`src/rtl/cpu_int_seq_if.sv`:
```
// System-bus bundle driven by the interrupt sequencer while it owns the bus.
interface cpu_int_seq_if #(
  parameter int ADDR_N = 16,
  parameter int DATA_N = 8
);
  logic [ADDR_N-1:0] bus_addr;
  logic              bus_we;
  logic [DATA_N-1:0] bus_wdata;
  logic [DATA_N-1:0] bus_rdata;
  logic              bus_ready;

  modport master (output bus_addr, bus_we, bus_wdata, input bus_rdata, bus_ready);
  modport slave  (input bus_addr, bus_we, bus_wdata, output bus_rdata, bus_ready);
endinterface

```
`src/rtl/cpu_int_seq.sv`:
```
// RESET/NMI/IRQ/BRK sequencer: arbitrates at instruction boundaries, pushes
// PC and P, fetches the vector, then loads the PC and sets the I flag.
module cpu_int_seq #(
  parameter int                       ADDR_N     = 16,
  parameter int                       DATA_N     = 8,
  parameter int                       IRQ_N      = 4,
  parameter logic [ADDR_N-DATA_N-1:0] STACK_PAGE = 8'h01,
  parameter logic [ADDR_N-1:0]        VEC_NMI    = 16'hFFFA,
  parameter logic [ADDR_N-1:0]        VEC_RST    = 16'hFFFC,
  parameter logic [ADDR_N-1:0]        VEC_IRQ    = 16'hFFFE
) (
  input  logic              clk,
  input  logic              reset,
  input  logic              nmi_n,
  input  logic [IRQ_N-1:0]  irq_n,
  input  logic [IRQ_N-1:0]  irq_mask,
  input  logic              i_flag,
  input  logic              ins_boundary,
  input  logic              brk,
  input  logic [ADDR_N-1:0] pc,
  input  logic [DATA_N-1:0] p,
  input  logic [DATA_N-1:0] sp,
  output logic              busy,
  cpu_int_seq_if.master     bus,
  output logic              sp_dec,
  output logic              pc_load,
  output logic [ADDR_N-1:0] pc_val,
  output logic              set_i,
  output logic              done,
  output logic [1:0]        src,
  output logic [2:0]        irq_id
);

  typedef enum logic [2:0] {IDLE, PUSH_H, PUSH_L, PUSH_P, VEC_L, VEC_H, LOAD} state_e;

  localparam logic [1:0] SRC_RST = 2'd0;
  localparam logic [1:0] SRC_NMI = 2'd1;
  localparam logic [1:0] SRC_IRQ = 2'd2;
  localparam logic [1:0] SRC_BRK = 2'd3;

  state_e            state_q, state_d;
  logic [1:0]        src_q;
  logic [2:0]        irq_id_q;
  logic              brk_q;
  logic [ADDR_N-1:0] pc_q;
  logic [DATA_N-1:0] p_q, sp_q, lo_q, hi_q;
  logic              nmi_prev_q, nmi_pend_q;

  logic [IRQ_N-1:0]  irq_act;
  logic              irq_pend;
  logic [2:0]        irq_sel;
  logic              entry, push_st, hijack, nmi_clr;
  logic [1:0]        src_eff;
  logic [ADDR_N-1:0] vec;
  logic [DATA_N-1:0] p_push;

  always_comb begin
    irq_act  = ~irq_n & irq_mask;
    irq_pend = (|irq_act) & ~i_flag;
    irq_sel  = '0;
    for (int i = IRQ_N - 1; i >= 0; i--) begin
      if (irq_act[i]) irq_sel = 3'(i);
    end
  end

  assign entry   = ins_boundary && (nmi_pend_q || irq_pend || brk);
  assign push_st = (state_q == PUSH_H) || (state_q == PUSH_L) || (state_q == PUSH_P);

  // A pending NMI takes over an IRQ/BRK sequence until its low vector byte is fetched.
  assign hijack  = nmi_pend_q && (src_q == SRC_IRQ || src_q == SRC_BRK) &&
                   (push_st || state_q == VEC_L);
  assign src_eff = hijack ? SRC_NMI : src_q;
  assign nmi_clr = (state_q == VEC_L) && bus.bus_ready && (src_eff == SRC_NMI);

  always_comb begin
    case (src_eff)
      SRC_RST: vec = VEC_RST;
      SRC_NMI: vec = VEC_NMI;
      default: vec = VEC_IRQ;
    endcase
  end

  always_comb begin
    p_push    = p_q | DATA_N'(8'h20);
    p_push[4] = brk_q;
  end

  always_ff @(posedge clk) begin
    state_q <= state_d;
  end

  always_comb begin
    state_d = state_q;
    case (state_q)
      IDLE:    if (entry) state_d = PUSH_H;
      PUSH_H:  if (bus.bus_ready) state_d = PUSH_L;
      PUSH_L:  if (bus.bus_ready) state_d = PUSH_P;
      PUSH_P:  if (bus.bus_ready) state_d = VEC_L;
      VEC_L:   if (bus.bus_ready) state_d = VEC_H;
      VEC_H:   if (bus.bus_ready) state_d = LOAD;
      LOAD:    state_d = IDLE;
      default: state_d = IDLE;
    endcase
    if (reset) state_d = PUSH_H;
  end

  always_ff @(posedge clk) begin
    if (reset) begin
      nmi_prev_q <= 1'b1;
      nmi_pend_q <= 1'b0;
    end else begin
      nmi_prev_q <= nmi_n;
      if (nmi_prev_q && !nmi_n) nmi_pend_q <= 1'b1;
      else if (nmi_clr)         nmi_pend_q <= 1'b0;
    end
  end

  always_ff @(posedge clk) begin
    if (reset) begin
      src_q    <= SRC_RST;
      irq_id_q <= '0;
      brk_q    <= 1'b0;
      sp_q     <= sp;
    end else if (state_q == IDLE) begin
      if (entry) begin
        src_q    <= nmi_pend_q ? SRC_NMI : (irq_pend ? SRC_IRQ : SRC_BRK);
        irq_id_q <= (!nmi_pend_q && irq_pend) ? irq_sel : 3'd0;
        brk_q    <= !nmi_pend_q && !irq_pend;
        pc_q     <= pc;
        p_q      <= p;
        sp_q     <= sp;
      end
    end else begin
      src_q <= src_eff;
      if (push_st && bus.bus_ready) sp_q <= sp_q - 1'b1;
      if (state_q == VEC_L && bus.bus_ready) lo_q <= bus.bus_rdata;
      if (state_q == VEC_H && bus.bus_ready) hi_q <= bus.bus_rdata;
    end
  end

  always_comb begin
    busy          = 1'b0;
    bus.bus_addr  = '0;
    bus.bus_we    = 1'b0;
    bus.bus_wdata = '0;
    sp_dec        = 1'b0;
    pc_load       = 1'b0;
    pc_val        = '0;
    set_i         = 1'b0;
    done          = 1'b0;
    src           = src_q;
    irq_id        = irq_id_q;
    case (state_q)
      PUSH_H, PUSH_L, PUSH_P: begin
        busy         = 1'b1;
        bus.bus_addr = {STACK_PAGE, sp_q};
        bus.bus_we   = (src_q != SRC_RST);
        sp_dec       = bus.bus_ready;
        if (state_q == PUSH_H)      bus.bus_wdata = pc_q[ADDR_N-1 -: DATA_N];
        else if (state_q == PUSH_L) bus.bus_wdata = pc_q[DATA_N-1:0];
        else                        bus.bus_wdata = p_push;
      end
      VEC_L: begin
        busy         = 1'b1;
        bus.bus_addr = vec;
      end
      VEC_H: begin
        busy         = 1'b1;
        bus.bus_addr = vec + ADDR_N'(1);
      end
      LOAD: begin
        busy    = 1'b1;
        pc_load = 1'b1;
        pc_val  = ADDR_N'({hi_q, lo_q});
        set_i   = 1'b1;
        done    = 1'b1;
      end
      default: ;
    endcase
    // Reset silences the bus at once, including a push already in flight.
    if (reset) begin
      busy          = 1'b0;
      bus.bus_addr  = '0;
      bus.bus_we    = 1'b0;
      bus.bus_wdata = '0;
      sp_dec        = 1'b0;
      pc_load       = 1'b0;
      pc_val        = '0;
      set_i         = 1'b0;
      done          = 1'b0;
      src           = SRC_RST;
      irq_id        = '0;
    end
  end

endmodule

```
`src/flat_wrapper.sv`:
```
// flat-port wrapper written by rule: the top's interface ports become plain ports
module cpu_int_seq_flat 
#(
  parameter int                       ADDR_N     = 16,
  parameter int                       DATA_N     = 8,
  parameter int                       IRQ_N      = 4,
  parameter logic [ADDR_N-DATA_N-1:0] STACK_PAGE = 8'h01,
  parameter logic [ADDR_N-1:0]        VEC_NMI    = 16'hFFFA,
  parameter logic [ADDR_N-1:0]        VEC_RST    = 16'hFFFC,
  parameter logic [ADDR_N-1:0]        VEC_IRQ    = 16'hFFFE
)
  (clk, reset, nmi_n, irq_n, irq_mask, i_flag, ins_boundary, brk, pc, p, sp, busy, sp_dec, pc_load, pc_val, set_i, done, src, irq_id, bus_bus_addr, bus_bus_we, bus_bus_wdata, bus_bus_rdata, bus_bus_ready);
  cpu_int_seq_if #(.ADDR_N(ADDR_N), .DATA_N(DATA_N)) bus_i ();
  input  logic clk;
  input  logic reset;
  input  logic nmi_n;
  input  logic [IRQ_N-1:0] irq_n;
  input  logic [IRQ_N-1:0] irq_mask;
  input  logic i_flag;
  input  logic ins_boundary;
  input  logic brk;
  input  logic [ADDR_N-1:0] pc;
  input  logic [DATA_N-1:0] p;
  input  logic [DATA_N-1:0] sp;
  output logic busy;
  output logic sp_dec;
  output logic pc_load;
  output logic [ADDR_N-1:0] pc_val;
  output logic set_i;
  output logic done;
  output logic [1:0] src;
  output logic [2:0] irq_id;
  output wire logic [$bits(bus_i.bus_addr)-1:0] bus_bus_addr;
  output wire logic [$bits(bus_i.bus_we)-1:0] bus_bus_we;
  output wire logic [$bits(bus_i.bus_wdata)-1:0] bus_bus_wdata;
  input wire logic [$bits(bus_i.bus_rdata)-1:0] bus_bus_rdata;
  input wire logic [$bits(bus_i.bus_ready)-1:0] bus_bus_ready;
  assign bus_bus_addr = bus_i.bus_addr;
  assign bus_bus_we = bus_i.bus_we;
  assign bus_bus_wdata = bus_i.bus_wdata;
  assign bus_i.bus_rdata = bus_bus_rdata;
  assign bus_i.bus_ready = bus_bus_ready;
  cpu_int_seq #(.ADDR_N(ADDR_N), .DATA_N(DATA_N), .IRQ_N(IRQ_N), .STACK_PAGE(STACK_PAGE), .VEC_NMI(VEC_NMI), .VEC_RST(VEC_RST), .VEC_IRQ(VEC_IRQ)) u_core (.clk(clk), .reset(reset), .nmi_n(nmi_n), .irq_n(irq_n), .irq_mask(irq_mask), .i_flag(i_flag), .ins_boundary(ins_boundary), .brk(brk), .pc(pc), .p(p), .sp(sp), .busy(busy), .bus(bus_i), .sp_dec(sp_dec), .pc_load(pc_load), .pc_val(pc_val), .set_i(set_i), .done(done), .src(src), .irq_id(irq_id));
endmodule
```
`config.mk`:
```
export PLATFORM = ihp-sg13g2
export DESIGN_NAME = cpu_int_seq_flat
export DESIGN_NICKNAME = d
export VERILOG_FILES = /design/src/rtl/cpu_int_seq_if.sv /design/src/rtl/cpu_int_seq.sv /design/src/flat_wrapper.sv
export SDC_FILE = /design/constraint.sdc
export NUM_CORES = 1
export LEC_CHECK = 0
export ABC_AREA = 0
export ABC_CLOCK_PERIOD_IN_PS = 2400
export BUFFER_PORTS_ARGS = -buffer_cell sg13g2_buf_4
export CAP_MARGIN = 20
export CORE_MARGIN = 24
export CORE_UTILIZATION = 30
export CTS_CLUSTER_DIAMETER = 100
export DETAILED_ROUTE_END_ITERATION = 10
export SLEW_MARGIN = 20
export SYNTH_ARGS = -nofsm -noshare
export SYNTH_HDL_FRONTEND = slang
export SYNTH_SLANG_ARGS = --single-unit
```
`constraint.sdc`:
```
create_clock -name clk -period 2.4 [get_ports clk]
set_input_delay 0 -clock clk [delete_from_list [all_inputs] [get_ports clk]]
set_output_delay 0 -clock clk [all_outputs]
set_load 0.05 [all_outputs]
```
After elaboration in Yosys (flattened, before gate mapping)
Index checks and enable logic that the tools add are counted.

Word-level logic and storage cells: 110. Register bits after elaboration: 59. Output and inout bits: 51. Input bits: 55.

Add/subtract/negate cells: 2. Reduce and logical (&&, ||, !) cells: 33. Multiplexer cells: 42. Eq/ne operators: 16. Bitwise logic cells: 6.

Operators by type and width (number): 8-bit two-way mux (8); 16-bit two-way mux (3); 16-bit case mux with 3 select lines (1); 3-bit two-way mux (11); 3-bit case mux with 6 select lines (1); 2-bit two-way mux (6); 1-bit two-way mux (11); 1-bit logical AND (10); 2-bit inequality test, second input constant (5); 3-bit == test, second input constant (3); 3-bit AND reduction (3); 8-bit by 1-bit subtractor with 8-bit output, second input constant (1); 3-bit by 2-bit == test with 1-bit output, second input constant (2); 1-bit logical OR (6); 3-bit case mux with 2 select lines (1); 6-bit AND reduction (1); 6-bit OR reduction (1); 4-bit by 2-bit adder with 5-bit output, second input constant (1); 4-bit bitwise AND (1); 2-bit == test, second input constant (2); 4-bit inverter (1); 2-bit AND reduction (2); 2-bit nonzero test (2); 4-bit OR reduction (1); 11 further kinds (15).

Longest topological paths before layout
Gate-level depths: netlist of run 1.

Word-level depth: 11. Depth in mapped cells: 7. Gate-level depth less buffers: 5.

Worst setup path after synthesis of run 1
No wires, ideal clock.

Path kind: register to output. Start point: register u_core.state_q[0]. End point: output port bus_bus_wdata[0]. Stages on the path, launching flop included: 7. Slack: 1.102 ns. Path buffers: 3. Required time: 2.400 ns. Arrival time: 1.298 ns. Cells stage by stage: dfrbpq_1 buf_4 nor2_1 buf_2 or3_1 buf_1 nor3_1.

Longest elaborated chain between the ends: 5. Elaborated cells between the ends (all ways): 8. Classes of those cells: eq/ne (3); mux (4); reduce/logical (1).

RTL lines: from (decl) (RTL line cpu_int_seq.sv:41) `state_e state_q, state_d;`; from (signal assigned) (RTL line cpu_int_seq.sv:89) `state_q <= state_d;`; 3-bit by 2-bit == test with 1-bit output (RTL line cpu_int_seq.sv:153, cpu_int_seq.sv:160); 8-bit two-way mux (RTL line cpu_int_seq.sv:160) `else if (state_q == PUSH_L) bus.bus_wdata = pc_q[DATA_N-1:0];`; 8-bit two-way mux (RTL line cpu_int_seq.sv:159) `if (state_q == PUSH_H) bus.bus_wdata = pc_q[ADDR_N-1 -: DATA_N];`; 8-bit two-way mux (*) (RTL line cpu_int_seq.sv:153) `case (state_q)`; 8-bit two-way mux (*) (RTL line cpu_int_seq.sv:181) `if (reset) begin`; to (decl) (RTL line flat_wrapper.sv:35) `output wire logic [$bits(bus_i.bus_wdata)-1:0] bus_bus_wdata;`.

Mark *: on every way between the ends. The rest lies on a longest branch, timed or not.

Final worst setup path of run 1
Start point: register u_core.state_q[2]. End point: register u_core.sp_q[7].

Longest elaborated chain between the ends: 6. Elaborated cells between the ends (all ways): 12. Classes of those cells: eq/ne (4); mux (2); reduce/logical (6).

RTL lines: 3-bit by 1-bit == test with 1-bit output or 3-bit by 2-bit == test with 1-bit output (tied branches) (RTL line cpu_int_seq.sv:67) `assign push_st = (state_q == PUSH_H) || (state_q == PUSH_L) || (state_q == PUSH_P);`; 1-bit logical OR (2 in series) (RTL line cpu_int_seq.sv:67); 1-bit logical AND (RTL line cpu_int_seq.sv:135) `if (push_st && bus.bus_ready) sp_q <= sp_q - 1'b1;`; 3-bit nonzero test (no line); 2-bit AND reduction (no line); to (signal assigned) (RTL line cpu_int_seq.sv:123) `sp_q <= sp;`; to (signal assigned) (RTL line cpu_int_seq.sv:131) `sp_q <= sp;`; to (signal assigned) (RTL line cpu_int_seq.sv:135); to (decl) (RTL line cpu_int_seq.sv:46) `logic [DATA_N-1:0] p_q, sp_q, lo_q, hi_q;`.

Parallel ways exist; a longest one is shown, timed or not. A chain may end at the register's enable or synchronous reset.

==> run summary, run 1 <==
status -> completed
Switch Pwr -> 582 µW
relative slew slack -> 0.769
clock share of power -> 0.130
total gr overflow -> 0
Power Density -> 321 mW/mm²
initial drt markers -> 87
Metal4 routed WL -> 126 µm
die area -> 0.0343 mm²
Total GRT Usage -> 0.0547
DRT Pass-1 Iters -> 4
Min-Delay Path Class -> in2reg
Hold Crit Start -> sp[5]
number of CTS-inserted buffers -> 9
Fin. Hold Viols -> 0
pin count of the biggest net entering global routing -> 9
Worst path slowest cell -> a221oi_1
CTS Root Cell -> buf_4
Peak VDD IR -> 0.00364 V
CP bufs+invs -> 3
row cnt -> 35
total number of vias -> 2,729
Worst Path Required -> 2520 ps
GR Util Metal3 -> 0.0889
Worst Tran Pin Value -> 580 ps
clock latency on the worst-skew pair -> 240 ps
Setup TNS -> 0 ps
Detailed Place HPWL -> 10,400 µm
Worst Setup End Kind -> flop
vias in the first global route -> 3,035
sequential share of power -> 0.637
Starting Density -> 0.311
synth-to-layout area growth -> 44.9%
fillcell total -> 1,080
syn_area_per_cell -> 17.1 µm²
count of final max-slew check failures -> 0
mapped cell area -> 0.00566 mm²
GP Congestion -> 0.537
grt Metal4 use -> 0
RSZ-0062 raised after global routing -> false
startpoint types -> flop
Metal3 wire length -> 6010 µm
n_diodes -> 0
crit path from -> u_core.state_q[2]$_SDFFE_PP0P_
first-pass GRT wire length -> 21,100 µm
post-layout util -> 0.451
largest delay contributor family on the critical path -> compound AO/OA/AOI/OAI gates
I/O pin count -> 106
Comb power frac -> 0.232
final period demand of the worst path -> 1630 ps
sequential area share after synthesis -> 0.485
#FFs+latches synth -> 56
max-fanout violation count -> 0
Sink Count -> 56
H-tree lvl count -> 3
CTS tree -> done
Die Y -> 185 µm
Core ar. -> 0.0182 mm²
dominant synthesized flop cell -> dfrbpq_1
WL final -> 13,400 µm
DRT Metal2 WL -> 7250 µm
Critical Path Fanout Max -> 8
n_taps -> 0
busiest grt layer -> Metal2
critical path cell sequence -> buf_1, buf_1, buf_1, nand2b_1, o21ai_1, a221oi_1, or2_1, a22oi_1
period utilization -> 0.679
setup bufs post-CTS -> 0
cell internal pwr -> 2050 µW
largest stage delay on the critical path -> 370 ps
sw frac -> 0.221
initial antenna violation count -> 0
setup violators final -> 0
Die Wd -> 185 µm
Metal2 Resource Use GR -> 0.135
Layout Skew -> 6.34 ps
RR Startpoint -> u_core.state_q[2]$_SDFFE_PP0P_
YS warnings -> 1
DRC -> 0
crit path DAT -> 1750 ps
clk buf depth -> 2
# port buffers -> 102
antenna-violating nets left -> 0
CP Class -> reg2reg
clk slew on worst S/H paths -> 60 ps
synth unique cells -> 34
leakage power -> 0.683 µW
most used cell, CP -> buf_1
Max Fclk -> 613 MHz
share of layout cells above drive strength 1 -> 0.227
drt wl/cell -> 25.3 µm
# Max-Cap Violations -> 0
drt via density -> 5.16
Syn Inst Count -> 331
layout net count -> 586
==> cell usage in the layout, fill, tap and decap left out, drive strengths merged <==
cell type / instances
buf: 130
dfrbpq: 56
tiehi: 56
mux2: 46
dlygate4sd3: 40
nor2: 36
and2: 20
o21ai: 18
inv: 17
nor3: 15
a21oi: 14
nand2: 14
or2: 11
nor2b: 10
a22oi: 9
nand2b: 9
nand3: 6
a221oi: 5
nand4: 5
nor4: 3
or3: 2
a21o: 2
xnor2: 1
and3: 1
or4: 1
nand3b: 1
tielo: 1
==> tightest hold or removal path: stages <==
cell and delay [ps]:
buf_4 60, o21ai_1 100, a22oi_1 70
==> metal layers <==
layer   up-vias  part of all wire
Metal1     1509                 -
Metal2     1201              0.54
Metal3       19              0.45
Metal4        0            0.0094
Metal5        -                 0
==> Yosys cell counts (2+ instances only) <==
cell type / number / area (µm²)
dfrbpq_1: 56 / 2740
mux2_1: 46 / 835
nor2_1: 32 / 232
and2_1: 20 / 181
o21ai_1: 18 / 163
inv_1: 17 / 92.5
buf_1: 16 / 116
a21oi_1: 14 / 127
nand2_1: 13 / 94.3
nor3_1: 13 / 118
or2_1: 11 / 99.8
nor2b_1: 10 / 90.7
a22oi_1: 9 / 97.6
nand2b_1: 8 / 72.6
buf_2: 6 / 54.4
nand3_1: 6 / 54.4
a221oi_1: 5 / 72.6
nand4_1: 5 / 54.4
nor2_2: 4 / 43.5
buf_4: 3 / 43.5
a21o_1: 2 / 25.4
buf_8: 2 / 47.2
nor3_2: 2 / 32.7
nor4_1: 2 / 21.8
or3_1: 2 / 25.4
==> power by group through the flow <==
stage	registers, µW	clock network [µW]	logic (µW)
global placement	1690	0	560
floorplan	1660	0	408
finish	1680	342	611
CTS	1680	359	612
global route	1700	395	666
detailed placement	1700	0	567
==> stage by stage <==
stage | hold slack, ps | total power (µW) | cells | setup WS [ps] | instance area [µm²]
2_1_floorplan | 98.4 | 2070 | 386 | 1100 | 6050
3_3_place_gp | 164 | 2250 | 480 | 815 | 7410
3_5_place_dp | 165 | 2260 | 480 | 781 | 7410
4_1_cts | 3.17 | 2650 | 529 | 735 | 8200
5_1_grt | 6.35 | 2760 | 529 | 590 | 8200
6_report | 19.6 | 2630 | 529 | 770 | 8200
==> final cells by class <==
type / instances / area (µm²) / share of cell area
sequential: 56 / 2740 / 0.335
multi-input combinational: 229 / 2540 / 0.310
tie: 57 / 414 / 0.0505
inverter: 17 / 92.5 / 0.0113
timing repair buffer: 161 / 2270 / 0.277
clock buffer: 9 / 131 / 0.0159
==> path summary, 6_finish.rpt <==
| kind | end | slack (ps) | cells past startpoint |
|---|---|---|---|
| min reg2reg | u_core.brk_q$_SDFFE_PP0P_ | 320 | 2 |
| max | u_core.sp_q[7]$_DFFE_PP_ | 770 | 8 |
| min | u_core.sp_q[5]$_DFFE_PP_ | 20 | 3 |
| max reg2reg | u_core.sp_q[7]$_DFFE_PP_ | 770 | 8 |
==> kinds of logic after synthesis <==
logic type             after synthesis  share of synthesized area
other                                2                    0.00257
XOR/XNOR                             1                    0.00257
AO/OA/AOI/OAI                       48                     0.0859
multiplexers                        46                      0.148
buffers and inverters               44                     0.0626
flip-flops                          56                      0.485
AND/OR/NAND/NOR                    134                      0.214
==> state kept, by name, summed over array words and instances, names as in the netlist <==
register and count:
u_core.nmi_pend_q 1, u_core.lo_q 8, u_core.irq_id_q 2, u_core.pc_q 16
u_core.sp_q 8, u_core.state_q 3, u_core.p_q 6, u_core.src_q 2
u_core.hi_q 8, u_core.brk_q 1, u_core.nmi_prev_q 1
==> what timing repair did <==
| action | in CTS | in global routing |
|---|---|---|
| endpoints found under the hold margin | 49 | 0 |
| gates resized for setup | 0 | 0 |
| hold buffers | 40 | 0 |
No activity file was read; power rests on OpenSTA's default activity.
==> run 2: changes to the inputs <==
--- a/config.mk
+++ b/config.mk
@@ -6,7 +6,7 @@
 export NUM_CORES = 1
 export LEC_CHECK = 0
 export ABC_AREA = 0
-export ABC_CLOCK_PERIOD_IN_PS = 2400
+export ABC_CLOCK_PERIOD_IN_PS = 1500
 export BUFFER_PORTS_ARGS = -buffer_cell sg13g2_buf_4
 export CAP_MARGIN = 20
 export CORE_MARGIN = 24
==> constraint.sdc (replaced) <==
create_clock -name clk -period 1.5 [get_ports clk]
set_input_delay 0 -clock clk [delete_from_list [all_inputs] [get_ports clk]]
set_output_delay 0 -clock clk [all_outputs]
set_load 0.05 [all_outputs]
==> run 2 against run 1 <==
Against the previous run: via count fell by 0.99%; hold slack improved by 8.4 ps; final cell count rose by 1.5%; clock power rose by 56%; global-route usage fell by 0.16 points.
==> run summary, run 2 (synthesis results as in run 1) <==
status -> completed
critical path cell sequence -> dlygate4sd3_1, buf_4, nand2b_1, nand4_1, a22oi_1, buf_1, nand2_1, a22oi_1
Layout Skew -> 7.91 ps
# Max-Cap Violations -> 0
first-pass GRT wire length -> 20,500 µm
Fin. Hold Viols -> 0
Die Y -> 185 µm
row cnt -> 35
Detailed Place HPWL -> 10,500 µm
CP bufs+invs -> 3
clk buf depth -> 2
placed insts -> 485
RSZ-0062 raised after global routing -> false
max reg flops -> 16
Starting Density -> 0.311
CTS tree -> done
die area -> 0.0343 mm²
Total GRT Usage -> 0.0531
n_diodes -> 0
Setup TNS -> 0 ps
WL final -> 13,100 µm
DRT Pass-1 Iters -> 4
I/O pin count -> 106
Top reg by flops -> u_core.pc_q
clk slew on worst S/H paths -> 60 ps
leakage power -> 0.677 µW
synth-to-layout area growth -> 48.0%
n_taps -> 0
period utilization -> 0.890
drt via density -> 5.03
antenna-violating nets left -> 0
initial antenna violation count -> 0
count of final max-slew check failures -> 0
Max Fclk -> 749 MHz
Final Total Pwr -> 4200 µW
post-route cell area -> 0.00837 mm²
Area after DPL -> 0.00752 mm²
fillcell total -> 1,078
Critical Path Fanout Max -> 8
# port buffers -> 102
Sink Count -> 56
largest stage delay on the critical path -> 350 ps
pin count of the biggest net entering global routing -> 9
GP Congestion -> 0.530
CP Class -> in2reg
DRC -> 0
crit path DAT -> 1450 ps
Worst Path Required -> 1610 ps
setup violators final -> 0
Core ar. -> 0.0182 mm²
Worst Tran Pin Value -> 286 ps
startpoint types -> input pin
most used cell, CP -> a22oi_1
layout net count -> 594
Metal4 routed WL -> 114 µm
H-tree lvl count -> 3
Finished Layout Cells -> 537
Peak VDD IR -> 0.00494 V
largest delay contributor family on the critical path -> buffers and inverters
post-layout util -> 0.461
total number of vias -> 2,702
commonest non-fill, non-tap cell in the layout -> buf_4
initial drt markers -> 97
CTS Root Cell -> buf_4
total gr overflow -> 0
Power Density -> 502 mW/mm²
max-fanout violation count -> 0
Metal3 wire length -> 5840 µm
vias in the first global route -> 3,058
most frequent cells in the layout -> buf_4 (112), tiehi (56), dfrbpq_1 (55)
Worst Setup End Kind -> flop
share of layout cells above drive strength 1 -> 0.246
Worst path slowest cell -> dlygate4sd3_1
Die Wd -> 185 µm
drt wl/cell -> 24.4 µm
final period demand of the worst path -> 1340 ps
clock latency on the worst-skew pair -> 240 ps
DRT Metal2 WL -> 7140 µm
number of CTS-inserted buffers -> 9
relative slew slack -> 0.886
Min-Delay Path Class -> in2reg
[run 2: cell type report]
type                       instances  area [µm²]  area share
sequential                        56        2750       0.328
multi-input combinational        229        2550       0.304
timing repair buffer             169        2440       0.292
tie                               57         414      0.0494
clock buffer                       9         131      0.0156
inverter                          17        92.5      0.0111
[run 2: path summary, 6_finish.rpt]
path	start	end	slack [ps]	cells after the start
worst max-delay path	irq_n[1]	u_core.sp_q[4]$_DFFE_PP_	160	8
worst min-delay path	irq_n[3]	u_core.irq_id_q[0]$_SDFFE_PP0P_	30	4
worst max register to register	u_core.state_q[2]$_SDFFE_PP0P_	u_core.p_q[7]$_DFFE_PP_	170	6
worst min register to register	u_core.sp_q[7]$_DFFE_PP_	u_core.sp_q[7]$_DFFE_PP_	310	2
[run 2: through the flow]
| stage | setup slack (ps) | hold slack, ps |
|---|---|---|
| after global placement | 196 | 172 |
| final | 164 | 27.9 |
| after CTS | 0.349 | 13.7 |
| after floorplan | 202 | 98.4 |
| after detailed placement | 193 | 182 |
| after global routing | 24.0 | 23.8 |
[run 2: timing repair]
item / in CTS / in global routing
resized for setup: 1 / 5
setup buffers: 0 / 3
hold endpoints to repair: 51 / 0
gates cloned: 0 / 0
endpoints found under the setup margin: 5 / 26
hold buffers: 40 / 0
pin swaps: 0 / 2
[run 2: power breakdown]
part,internal (µW),switching (µW)
Sequential,2540,145
Clock,222,311
Combinational,524,462
Total,3290,918
[run 2: worst reg2reg max path: stages, from the launching register on]
cell	delay [ps]
dfrbpq_1	230
nand2b_2	150
nor4_2	120
a22oi_1	130
nor2_2	260
buf_8	170
mux2_1	160
[run 2: per-layer routing]
metal | global-route usage | vias up | share of wire
Metal4 | 0 | 0 | 0.0087
Metal1 | - | 1527 | -
Metal3 | 0.0852 | 17 | 0.45
Metal2 | 0.132 | 1158 | 0.55
Metal5 | 0 | - | 0
